--- config.mk ---
export PLATFORM = asap7
export DESIGN_NAME = serial_adder_16
export DESIGN_NICKNAME = d
export VERILOG_FILES = /design/src/rtl/alu_16_pkg.sv /design/src/rtl/full_adder_cell.sv /design/src/rtl/serial_adder_16.sv
export SDC_FILE = /design/constraint.sdc
export NUM_CORES = 1
export LEC_CHECK = 0
export BUFFER_PORTS_ARGS = -buffer_cell BUFx3_ASAP7_75t_R
export CORE_MARGIN = 1
export CORE_UTILIZATION = 45
export CORNER = WC
export CTS_CLUSTER_SIZE = 8
export DETAILED_ROUTE_END_ITERATION = 16
export PLACE_DENSITY = 0.77
export REMOVE_ABC_BUFFERS = 1
export SLEW_MARGIN = 30
export SYNTH_ARGS = -nofsm -noshare
export SYNTH_HDL_FRONTEND = slang
export SYNTH_SLANG_ARGS = --single-unit
--- constraint.sdc ---
# times in ps, capacitances in fF
create_clock -name clk -period 580 [get_ports clk]
set_input_delay 87 -clock clk [delete_from_list [all_inputs] [get_ports clk]]
set_output_delay 87 -clock clk [all_outputs]
set_load 10 [all_outputs]
--- src/rtl/alu_16_pkg.sv ---
// Shared definitions for the alu_16 datapath: width, serial FSM states, op codes.
package alu_16_pkg;

  localparam int ALU_WIDTH = 16;

  typedef enum logic [1:0] {
    IDLE = 2'd0,
    RUN  = 2'd1,
    DONE = 2'd2
  } state_t;

  localparam logic OP_ADD = 1'b0;
  localparam logic OP_SUB = 1'b1;

endpackage

--- src/rtl/full_adder_cell.sv ---
// Single-bit full adder: z = x ^ y ^ c_in, c_out = majority(x, y, c_in).
module full_adder_cell (
  input  logic x,
  input  logic y,
  input  logic c_in,
  output logic z,
  output logic c_out
);

  // Sum and carry of one bit position.
  always_comb begin
    z     = x ^ y ^ c_in;
    c_out = (x & y) | (x & c_in) | (y & c_in);
  end

endmodule

--- src/rtl/serial_adder_16.sv ---
// Bit-serial adder/subtractor, LSB first, one bit per clock through a single
// full_adder_cell. Start/done handshake; result and flags latched on the last
// bit step. Optional feature macro: SERIAL_ADDER_FLAGS_EN enables the ovf and
// zero flags; without it both are tied to 0.
module serial_adder_16
  import alu_16_pkg::*;
#(
  parameter int WIDTH = ALU_WIDTH
) (
  input  logic             clk,
  input  logic             rst_n,
  input  logic             start,
  input  logic             sub,
  input  logic [WIDTH-1:0] x,
  input  logic [WIDTH-1:0] y,
  output logic             busy,
  output logic             done,
  output logic [WIDTH-1:0] z,
  output logic             c_out,
  output logic             ovf,
  output logic             zero
);

  localparam int CNT_W = $clog2(WIDTH + 1);

  state_t             state_q;
  state_t             state_d;
  logic [CNT_W-1:0]   cnt_q;
  logic [WIDTH-1:0]   x_sr;
  logic [WIDTH-1:0]   y_sr;
  logic [WIDTH-1:0]   res_sr;
  logic               carry_q;
  logic               fa_z;
  logic               fa_cout;
  logic               accept;
  logic               last_step;
  logic [WIDTH-1:0]   res_final;

  full_adder_cell u_fa (
    .x     (x_sr[0]),
    .y     (y_sr[0]),
    .c_in  (carry_q),
    .z     (fa_z),
    .c_out (fa_cout)
  );

  // Accept/step decode; res_final is the complete result as seen on the last step.
  always_comb begin
    accept    = start && (state_q != RUN);
    last_step = (state_q == RUN) && (cnt_q == CNT_W'(WIDTH - 1));
    res_final = {fa_z, res_sr[WIDTH-1:1]};
  end

  // FSM state register.
  always_ff @(posedge clk) begin
    if (!rst_n) state_q <= IDLE;
    else        state_q <= state_d;
  end

  // FSM next-state logic; start is ignored while RUN.
  always_comb begin
    state_d = state_q;
    case (state_q)
      IDLE:    if (start) state_d = RUN;
      RUN:     if (last_step) state_d = DONE;
      DONE:    state_d = start ? RUN : IDLE;
      default: state_d = IDLE;
    endcase
  end

  // FSM outputs.
  always_comb begin
    busy = (state_q == RUN);
    done = (state_q == DONE);
  end

  // Operand capture and one bit step per RUN cycle; subtract is x + ~y + 1.
  always_ff @(posedge clk) begin
    if (!rst_n) begin
      x_sr    <= '0;
      y_sr    <= '0;
      res_sr  <= '0;
      carry_q <= 1'b0;
      cnt_q   <= '0;
    end else if (accept) begin
      x_sr    <= x;
      y_sr    <= y ^ {WIDTH{sub}};
      res_sr  <= '0;
      carry_q <= sub;
      cnt_q   <= '0;
    end else if (state_q == RUN) begin
      x_sr    <= x_sr >> 1;
      y_sr    <= y_sr >> 1;
      res_sr  <= res_final;
      carry_q <= fa_cout;
      cnt_q   <= cnt_q + CNT_W'(1);
    end
  end

  // Result and carry-out latch; holds until the next operation completes.
  always_ff @(posedge clk) begin
    if (!rst_n) begin
      z     <= '0;
      c_out <= 1'b0;
    end else if (last_step) begin
      z     <= res_final;
      c_out <= fa_cout;
    end
  end

`ifdef SERIAL_ADDER_FLAGS_EN
  // Flag latch: on the last step carry_q still holds the previous cycle's
  // carry, i.e. the carry into the MSB, so ovf compares it with the carry out.
  always_ff @(posedge clk) begin
    if (!rst_n) begin
      ovf  <= 1'b0;
      zero <= 1'b0;
    end else if (last_step) begin
      ovf  <= carry_q ^ fa_cout;
      zero <= (res_final == '0);
    end
  end
`else
  // Flags not built: tied low.
  always_comb begin
    ovf  = 1'b0;
    zero = 1'b0;
  end
`endif

endmodule

==> impl_metrics.py, run 1 <==
metrics = {
    "timing": {
        "fin_crit_ps": 500,
        "setup_viol": 0,
        "min_period_over_period_pct": 86.2,
        "worst_slew_pin_slew_ps": 211,
        "slew_violations": 0,
        "fmax_mhz": 2000,
        "layout_setup_ws_ps": 79.9,
        "tns_ps": 0,
        "fin_worst_skew_ps": 6.64,
        "rsz0062_at_grt": "false",
        "relSlewSlack_pct": 34.0,
        "finalHoldViolCount": 0,
    },
    "critical_path": {
        "timing.rr.end": "z[7]",
        "crit_end": "done",
        "crit_required_ps": 493,
        "worst-endpoint-arrival_ps": 413,
        "endpoint_kind": "output port",
        "path_class": "reg2out",
        "reg2reg_depth": 6,
        "r2r-start": "cnt_q[0]",
        "crit_fanout": 67,
        "cp-start-kind": "flip-flop",
        "crit_start": "state_q[0]",
        "rrSetupSlack_ps": 117,
    },
    "cts": {
        "clk_latency_ps": 92,
        "clk_pin_slew_ps": 37,
        "cts_sinks": 72,
        "cts_hold_buf": 0,
        "post-cts-setup-buffers": 0,
        "htreeDepth": 3,
        "cts_tree": "built",
        "cts_resized": 0,
        "cts_buffers": 9,
        "clockRootBuffer": "BUFx4",
        "clock_path_buffers": 2,
    },
    "synthesis": {
        "syn_area_um2": 59.1,
        "synth_seq_cells": 72,
        "synth.yosys.seq_area_share_pct": 35.5,
        "synth_top_cell_area_share_pct": 35.5,
        "synth.largest_area_cell": "DFFHQNx1",
        "avgSynthCellArea_um2": 0.127,
        "synth_cell_type_count": 28,
        "synthCells": 465,
        "ys_top_cells_by_area": "DFFHQNx1 (36%), OA211x2 (9.1%), BUFx2 (7.3%)",
        "yosysWarningCount": 1,
    },
    "placed_design": {
        "gp_congestion": 0.528,
        "place_inst": 552,
        "dp_hpwl_um": 657,
        "dpl_cell_area_um2": 62.4,
        "portBuffers": 54,
        "dp_slack_ps": 106,
    },
    "power": {
        "p_sw_uw": 69.1,
        "peakVddDrop_uv": 1840,
        "p_sw_share_pct": 23.6,
        "combPwrFrac_pct": 17.4,
        "p_leak_uw": 0.801,
        "power.internal_uw": 223,
        "p_per_area_mw_per_mm2": 4480,
        "clkPwrFrac_pct": 39.5,
        "p_seq_share_pct": 43.1,
    },
    "finish": {
        "fin_area_um2": 65.3,
        "fin_util_pct": 50.6,
        "diodes": 0,
        "drive_above_1_share_pct": 39.5,
        "fin_nets": 516,
        "syn_to_final_growth_pct": 10.5,
        "stdcell_count": 568,
    },
    "die": {
        "die_h_um": 13.5,
        "io_pins": 57,
        "start_util_pct": 45.8,
        "coreArea_um2": 129,
        "die_x_um": 13.5,
        "die_area_um2": 181,
        "num_rows": 42,
    },
    "drt": {
        "drc": 0,
        "wl_per_cell_um": 1.77,
        "firstDrtPassIters": 4,
        "drt_iter0_markers": 134,
        "vias_per_cell": 6.99,
        "routed_wl_um": 1010,
        "ant_nets": 0,
        "routed-via-count": 3970,
    },
    "global_routing": {
        "grt_start_max_net_pins": 68,
        "grt-ovfl-total": 0,
        "grt_pass1_wl_um": 1670,
        "grt_usage_pct": 6.92,
        "grt_pass1_vias": 3886,
    },
    "hold_path": {
        "hp-class": "in2reg",
    },
    "status": {
        "status": "completed",
    },
    "flow_run": {
        "maxCapViolations": 0,
    },
}
## sequential cells by signal (all words and copies together) (netlist names)
name and flops:
z 16, res_sr 15, carry_q 1, c_out 1
x_sr 16, state_q 2, cnt_q 5, y_sr 16
## worst min path at each step
stage	startpoint	end	slack, ps	cells past startpoint
after detailed placement	z[9]	z[9]	85	1
final	rst_n	y_sr[15]	62	2
after CTS	rst_n	x_sr[15]	60	2
after global routing	rst_n	x_sr[15]	61	2
after global placement	z[3]	z[3]	84	1
after floorplan	z[10]	z[10]	82	1
## cell usage after synthesis
cell type  count
INVx1         75
DFFHQNx1      72
BUFx2         59
OA211x2       46
AND3x1        34
AO21x1        33
OR3x1         33
AND2x2        19
AND4x1        19
AOI221x1      17
XOR2x2        16
OA31x2        15
BUFx3          4
NOR2x1         4
AO31x2         3
BUFx6f         2
NAND2x1        2
OR4x1          2
AO33x2         1
AOI211x1       1
BUFx12f        1
FAx1           1
NOR3x1         1
OA21x2         1
OAI21x1        1
OR4x2          1
OR5x2          1
TIELOx1        1
## metal layers
| metal | global-route usage (%) | vias up | routed length, um |
|---|---|---|---|
| M7 | 0 | - | 0 |
| M4 | 2.37 | 33 | 81 |
| M1 | - | 1615 | - |
| M3 | 14.1 | 212 | 504 |
| M6 | 0 | 0 | 0 |
| M5 | 1.67 | 0 | 24 |
| M2 | 15.4 | 2110 | 398 |
## cell type report
class / count / area (um^2)
multi-input combinational: 251 / 29.6
timing repair buffer: 68 / 5.90
clock buffer: 14 / 2.55
tap: 84 / 2.45
sequential: 72 / 21.0
fill: 630 / 63.9
clock inverter: 2 / 0.394
inverter: 75 / 3.32
tie: 2 / 0.0875
## critical path, cell delays in order (launching register included)
cell      delay [ps]
DFFHQNx2         104
BUFx4            104
AND2x2            60
BUFx3             45
## through the flow
stage | power [uW] | hold WS [ps]
CTS | 294 | 59.9
finish | 293 | 62.1
global placement | 181 | 84.0
floorplan | 171 | 81.7
detailed placement | 182 | 84.8
global route | 300 | 60.6
## power by group through the flow
stage	registers (uW)	logic [uW]	clock network (uW)
global route	126	53.4	120
finish	126	51.0	116
detailed placement	131	50.8	0
CTS	126	51.0	116
floorplan	132	39.1	0
global placement	131	50.2	0
## cells in the final DEF (no fill, tap or decap), drive strengths merged
cell type / count
OA21: 1
AO21: 33
TIELO: 2
AND3: 34
OR5: 1
NOR2: 4
OA31: 15
AND2: 19
AND4: 19
XOR2: 16
AOI221: 17
CKINVDC: 1
INV: 76
AO31: 3
NAND2: 2
OAI21: 1
FA: 1
BUF: 82
OR4: 3
OA211: 46
AOI211: 1
OR3: 33
NOR3: 1
DFFHQN: 72
AO33: 1
## cell families (layout without fill, tap and decap cells)
kind of cell / Yosys count / after routing / share of synthesized area (%)
AO/OA/AOI/OAI: 118 / 118 / 27.5
XOR/XNOR: 16 / 16 / 4.34
buffers and inverters: 141 / 159 / 14.3
other: 1 / 2 / 0.0740
flip-flops: 72 / 72 / 35.5
AND/OR/NAND/NOR: 116 / 116 / 17.9
adder cells (fa/ha/maj): 1 / 1 / 0.345
Power figures use the tool's default switching activity.
==> inputs of run 2 (changes only) <==
Settings changed: CORE_ASPECT_RATIO set to 0.75, SYNTH_HIERARCHICAL set to 1, SYNTH_MINIMUM_KEEP_SIZE set to 0.
==> run 2 against run 1 <==
Worst hold slack worse by 16 ps. Clock power down 20%. Global-route usage about the same. Setup slack worse by 5.8 ps. Flip-flop and latch count unchanged. First-iteration DRC count up 28%. Core utilization down 0.20 points. Die area up 0.35%. Routed wire length down 0.20%. Maximum frequency down 1.1%. Final cell count down 1.8%. Critical path type unchanged. Highest routed layer unchanged.
==> impl_metrics.py, run 2 <==
metrics = {
    "status": {
        "status": "completed",
    },
    "critical_path": {
        "slowest_delay_ps": 149,
        "endpoint_kind": "output port",
        "crit_required_ps": 493,
        "crit_start": "state_q[1]",
        "r2r-start": "state_q[1]",
        "crit_path_top_delay_cell": "DFFHQNx2",
        "cp-start-kind": "flip-flop",
        "crit_fanout": 29,
        "cp_cell_sequence": "INVx3 -> AND2x2 -> BUFx3",
        "path_class": "reg2out",
        "worst-endpoint-arrival_ps": 419,
    },
    "synthesis": {
        "synth_cell_type_count": 30,
        "synth_seq_cells": 72,
        "synth.yosys.seq_area_share_pct": 35.5,
        "synthCells": 468,
        "async_flop_share_pct": 0,
        "ys_top_cells_by_area": "DFFHQNx1 (35%), OA211x2 (8.9%), BUFx2 (7.6%)",
        "ys_top_cells_by_count": "INVx1 (76), DFFHQNx1 (72), BUFx2 (62)",
        "synthFlopType": "DFFHQNx1",
        "yosysMostFrequentCell": "INVx1",
        "avgSynthCellArea_um2": 0.126,
        "yosysWarningCount": 33,
        "synth.largest_area_cell": "DFFHQNx1",
        "synth_top_cell_area_share_pct": 35.5,
        "syn_area_um2": 59.2,
    },
    "placed_design": {
        "portBuffers": 54,
        "place_inst": 538,
        "gp_congestion": 0.520,
        "dp_hpwl_um": 673,
    },
    "global_routing": {
        "grt_usage_pct": 6.96,
        "grt_pass1_vias": 3792,
        "grt-ovfl-total": 0,
        "grt_pass1_wl_um": 1660,
        "grt_start_max_net_pins": 67,
    },
    "finish": {
        "stdcell_count": 558,
        "layout_commonest_cell": "INVx1",
        "syn_to_final_growth_pct": 8.99,
        "n_fill_cell": 643,
        "mostFrequentLayoutCells": "INVx1 (74), DFFHQNx1 (70), BUFx3 (57)",
        "multi_input_area_um2": 29.4,
        "register_area_um2": 21.0,
        "diodes": 0,
        "fin_nets": 518,
        "top_regs": "x_sr (16), y_sr (16), z (16)",
        "drive_above_1_share_pct": 39.5,
    },
    "cts": {
        "clk_pin_slew_ps": 37,
        "clk_latency_ps": 93,
        "cts_resized": 0,
        "cts_buffers": 9,
        "htreeDepth": 3,
        "clock_path_buffers": 2,
        "cts_sinks": 72,
        "post-cts-setup-buffers": 0,
        "clockRootBuffer": "BUFx4",
        "cts_tree": "built",
        "cts_hold_buf": 0,
    },
    "timing": {
        "min_period_over_period_pct": 87.2,
        "fin_worst_skew_ps": 7.28,
        "fin_crit_ps": 506,
        "finalHoldViolCount": 0,
        "setup_viol": 0,
        "rsz0062_at_grt": "false",
        "fmax_mhz": 1980,
        "slew_violations": 0,
        "timing.hold.ws_ps": 46.2,
        "worst_slew_pin_slew_ps": 193,
        "relSlewSlack_pct": 39.7,
    },
    "hold_path": {
        "hp-start": "rst_n",
        "hp-class": "in2reg",
    },
    "power": {
        "p_leak_uw": 0.791,
        "p_sw_share_pct": 24.6,
        "clkPwrFrac_pct": 34.0,
        "p_total_uw": 272,
        "p_sw_uw": 67.0,
        "peakVddDrop_uv": 1410,
        "power.internal_uw": 204,
        "p_seq_share_pct": 46.4,
        "p_per_area_mw_per_mm2": 4220,
        "combPwrFrac_pct": 19.5,
    },
    "drt": {
        "routed_wl_um": 1010,
        "firstDrtPassIters": 2,
        "drt_iter0_markers": 171,
        "vias_per_cell": 7.20,
        "drc": 0,
        "ant_nets": 0,
        "routed-via-count": 4016,
        "wl_per_cell_um": 1.80,
    },
    "die": {
        "start_util_pct": 46.2,
        "die_x_um": 15.2,
        "die_area_um2": 182,
        "io_pins": 57,
        "coreArea_um2": 128,
        "num_rows": 36,
        "die_h_um": 11.9,
    },
    "flow_run": {
        "maxCapViolations": 0,
    },
}
[run 2: per-stage QoR]
stage          setup TNS, ps  cell area, um^2  worst slack, ps  utilization [%]
6_report                   0             64.5             74.1             50.4
5_1_grt                    0             64.5             51.2             50.4
4_1_cts                    0             63.8             71.0             49.8
3_5_place_dp               0             61.7              143             48.2
3_3_place_gp               0             61.7              148             48.2
2_1_floorplan         -18910             54.0             -374                -
[run 2: kinds of logic (layout without fill, tap and decap cells)]
| kind of cell | after synthesis | after routing | synth area share, % |
|---|---|---|---|
| other | 1 | 2 | 0.0739 |
| xor gates and xnor gates | 16 | 16 | 4.33 |
| DFF | 72 | 72 | 35.5 |
| and+or+nand+nor | 116 | 116 | 17.9 |
| buffers and inverters | 145 | 162 | 14.7 |
| AOI/OAI and AO/OA | 117 | 117 | 27.1 |
| adders and majority gates | 1 | 1 | 0.345 |
[run 2: power by group through the flow]
| stage | combinational [uW] | clock [uW] | sequential (uW) |
|---|---|---|---|
| floorplan | 39.7 | 0 | 132 |
| global placement | 50.8 | 0 | 131 |
| detailed placement | 51.6 | 0 | 131 |
| CTS | 51.7 | 93.4 | 126 |
| global route | 55.7 | 96.9 | 127 |
| finish | 53.2 | 92.6 | 126 |
[run 2: worst paths after layout]
path,to,slack [ps],cells past startpoint
setup / recovery,done,74,3
hold / removal,res_sr[9],46,2
setup reg to reg,y_sr[1],137,4
hold reg to reg,z[8],85,1
[run 2: metal layers]
metal,global-route usage [%],share of wire (%),vias up,wire (um)
M3,13.5,47,239,469
M7,0,0,-,0
M4,3.08,10,41,105
M2,15.4,39,2120,392
M1,-,-,1616,-
M5,2.09,3.9,0,39
M6,0,0,0,0
[run 2: area by class of cell]
class	instances	share of cell area, %
Clock buffer	14	3.03
Clock inverter	2	0.271
Inverter	78	5.45
Multi-Input combinational cell	250	45.6
Sequential cell	72	32.6
Tap cell	72	3.25
Tie cell	2	0.136
Timing Repair Buffer	68	9.65
[run 2: worst max-delay path, delay by kind of cell (launching register included)]
kind / cells / cell delay (ps)
simple gates: 1 / 47
buf+inv: 2 / 125
flops: 1 / 149
==> inputs of run 3 (changes only) <==
Settings changed: PLACE_DENSITY 0.77 to 0.8.
Clock period 580 ps to 440 ps, I/O delays scaled along.
==> run 3 against run 2 <==
Final area is 0.34% higher. Global-route usage rose by 0.13 points. Routed wire length rose by 1.8%. Worst hold slack worse by 13 ps. Setup slack worse by 71 ps. First-iteration DRC count down 5.3%. Critical path depth unchanged. Count of clock-buffer cells in the layout down 3. Combinational power rose by 30%. Flip-flop and latch count stayed put. Largest power group unchanged.
==> impl_metrics.py, run 3 (same netlist as run 2, synthesis figures left out) <==
metrics = {
    "status": {
        "status": "completed",
    },
    "drt": {
        "drt_iter0_markers": 162,
        "wl_per_cell_um": 1.83,
        "vias_per_cell": 7.21,
        "ant_nets": 0,
        "routed-via-count": 4047,
        "drc": 0,
        "routed_wl_um": 1020,
        "firstDrtPassIters": 4,
    },
    "die": {
        "die_h_um": 11.9,
        "die_x_um": 15.2,
        "die_area_um2": 182,
        "start_util_pct": 46.2,
        "io_pins": 57,
        "coreArea_um2": 128,
        "num_rows": 36,
    },
    "finish": {
        "top_regs": "x_sr (16), y_sr (16), z (16)",
        "n_fill_cell": 643,
        "fin_nets": 521,
        "drive_above_1_share_pct": 39.9,
        "syn_to_final_growth_pct": 9.36,
        "fin_util_pct": 50.5,
        "mostFrequentLayoutCells": "INVx1 (74), DFFHQNx1 (70), BUFx3 (56)",
        "diodes": 0,
        "register_area_um2": 21.0,
        "layout_commonest_cell": "INVx1",
        "multi_input_area_um2": 29.4,
    },
    "global_routing": {
        "grt_start_max_net_pins": 67,
        "grt_usage_pct": 7.09,
        "grt_pass1_wl_um": 1690,
        "grt_pass1_vias": 3783,
        "grt-ovfl-total": 0,
    },
    "flow_run": {
        "maxCapViolations": 0,
    },
    "timing": {
        "fin_crit_ps": 437,
        "worst_slew_pin_slew_ps": 216,
        "slew_violations": 0,
        "tns_ps": 0,
        "setup_viol": 0,
        "fin_worst_skew_ps": 6.44,
        "finalHoldViolCount": 0,
        "relSlewSlack_pct": 32.5,
        "rsz0062_at_grt": "true",
        "timing.hold.ws_ps": 33.2,
        "min_period_over_period_pct": 99.2,
        "fmax_mhz": 2290,
    },
    "critical_path": {
        "path_class": "reg2out",
        "crit_fanout": 66,
        "crit_path_top_delay_cell": "DFFHQNx2",
        "crit_buf_inv": 2,
        "rrSetupSlack_ps": 49,
        "cp_cell_sequence": "BUFx10 -> AND2x2 -> BUFx3",
        "cp_top_family": "buffers and inverters",
        "endpoint_kind": "output port",
        "worst-endpoint-arrival_ps": 371,
        "cp-start-kind": "flip-flop",
        "crit_required_ps": 374,
        "slowest_delay_ps": 109,
    },
    "power": {
        "power.internal_uw": 256,
        "combPwrFrac_pct": 19.6,
        "p_per_area_mw_per_mm2": 5460,
        "clkPwrFrac_pct": 33.4,
        "p_sw_uw": 96.1,
        "peakVddDrop_uv": 1630,
        "p_seq_share_pct": 47.0,
        "p_sw_share_pct": 27.2,
        "p_leak_uw": 0.796,
    },
    "cts": {
        "cts_buffers": 9,
        "clk_pin_slew_ps": 39,
        "htreeDepth": 3,
        "clk_latency_ps": 93,
        "clock_path_buffers": 2,
        "cts_hold_buf": 0,
        "clockRootBuffer": "BUFx4",
        "cts_sinks": 72,
        "cts_tree": "built",
    },
    "placed_design": {
        "portBuffers": 54,
        "gp_congestion": 0.519,
        "dp_hpwl_um": 683,
    },
    "hold_path": {
        "hp-class": "in2reg",
    },
}
==> run 3: worst register-to-register path, delay by kind of cell (launching register included) <==
kind | cells | stage delay, ps
AO/OA/AOI/OAI | 1 | 45
buffers and inverters | 1 | 56
flip-flops | 1 | 115
AND/OR/NAND/NOR | 2 | 153
==> run 3: layer usage <==
layer | global-route usage (%) | vias to the layer above | routed length (um)
M3 | 13.7 | 240 | 484
M1 | - | 1622 | -
M6 | 0 | 0 | 0
M5 | 2.56 | 0 | 38
M7 | 0 | - | 0
M2 | 16.0 | 2144 | 395
M4 | 2.36 | 41 | 105
==> run 3: path summary, 6_finish.rpt <==
kind                                 start        to  cells past startpoint
worst max register to register    cnt_q[1]      z[7]                      4
worst min register to register       z[11]     z[11]                      1
worst max-delay path            state_q[0]      done                      3
worst min-delay path                 rst_n  x_sr[15]                      2
==> run 3: stage by stage <==
stage / std cells / total power, uW / area, um^2 / worst slack (ps)
finish: 561 / 353 / 64.7 / 3.38
global route: 561 / 362 / 64.7 / -4.25
CTS: 561 / 353 / 64.6 / 2.38
detailed placement: 544 / 241 / 62.3 / 61.3
global placement: 544 / 240 / 62.3 / 70.3
floorplan: 402 / 227 / 54.0 / -514
==> run 3: power by group through the flow <==
stage	Clock [uW]	Sequential (uW)	Combinational, uW
floorplan	0	174	52.1
global placement	0	172	67.5
detailed placement	0	172	68.4
CTS	119	166	68.6
global route	124	166	72.2
finish	118	166	69.2
==> run 3: area by class of cell <==
| class | count | area share (%) |
|---|---|---|
| well taps | 72 | 3.24 |
| inverters | 78 | 5.45 |
| repair buffers | 71 | 9.80 |
| tie cells | 2 | 0.135 |
| multi-input cells | 250 | 45.5 |
| clock buffers | 11 | 2.27 |
| clock inverters | 5 | 1.15 |
| flip-flops and latches | 72 | 32.5 |
==> run 3: what timing repair did <==
item,in CTS,in global routing
setup buffers,1,0
hold endpoints to repair,0,0
gates resized for setup,1,5
endpoints found under the setup margin,2,2
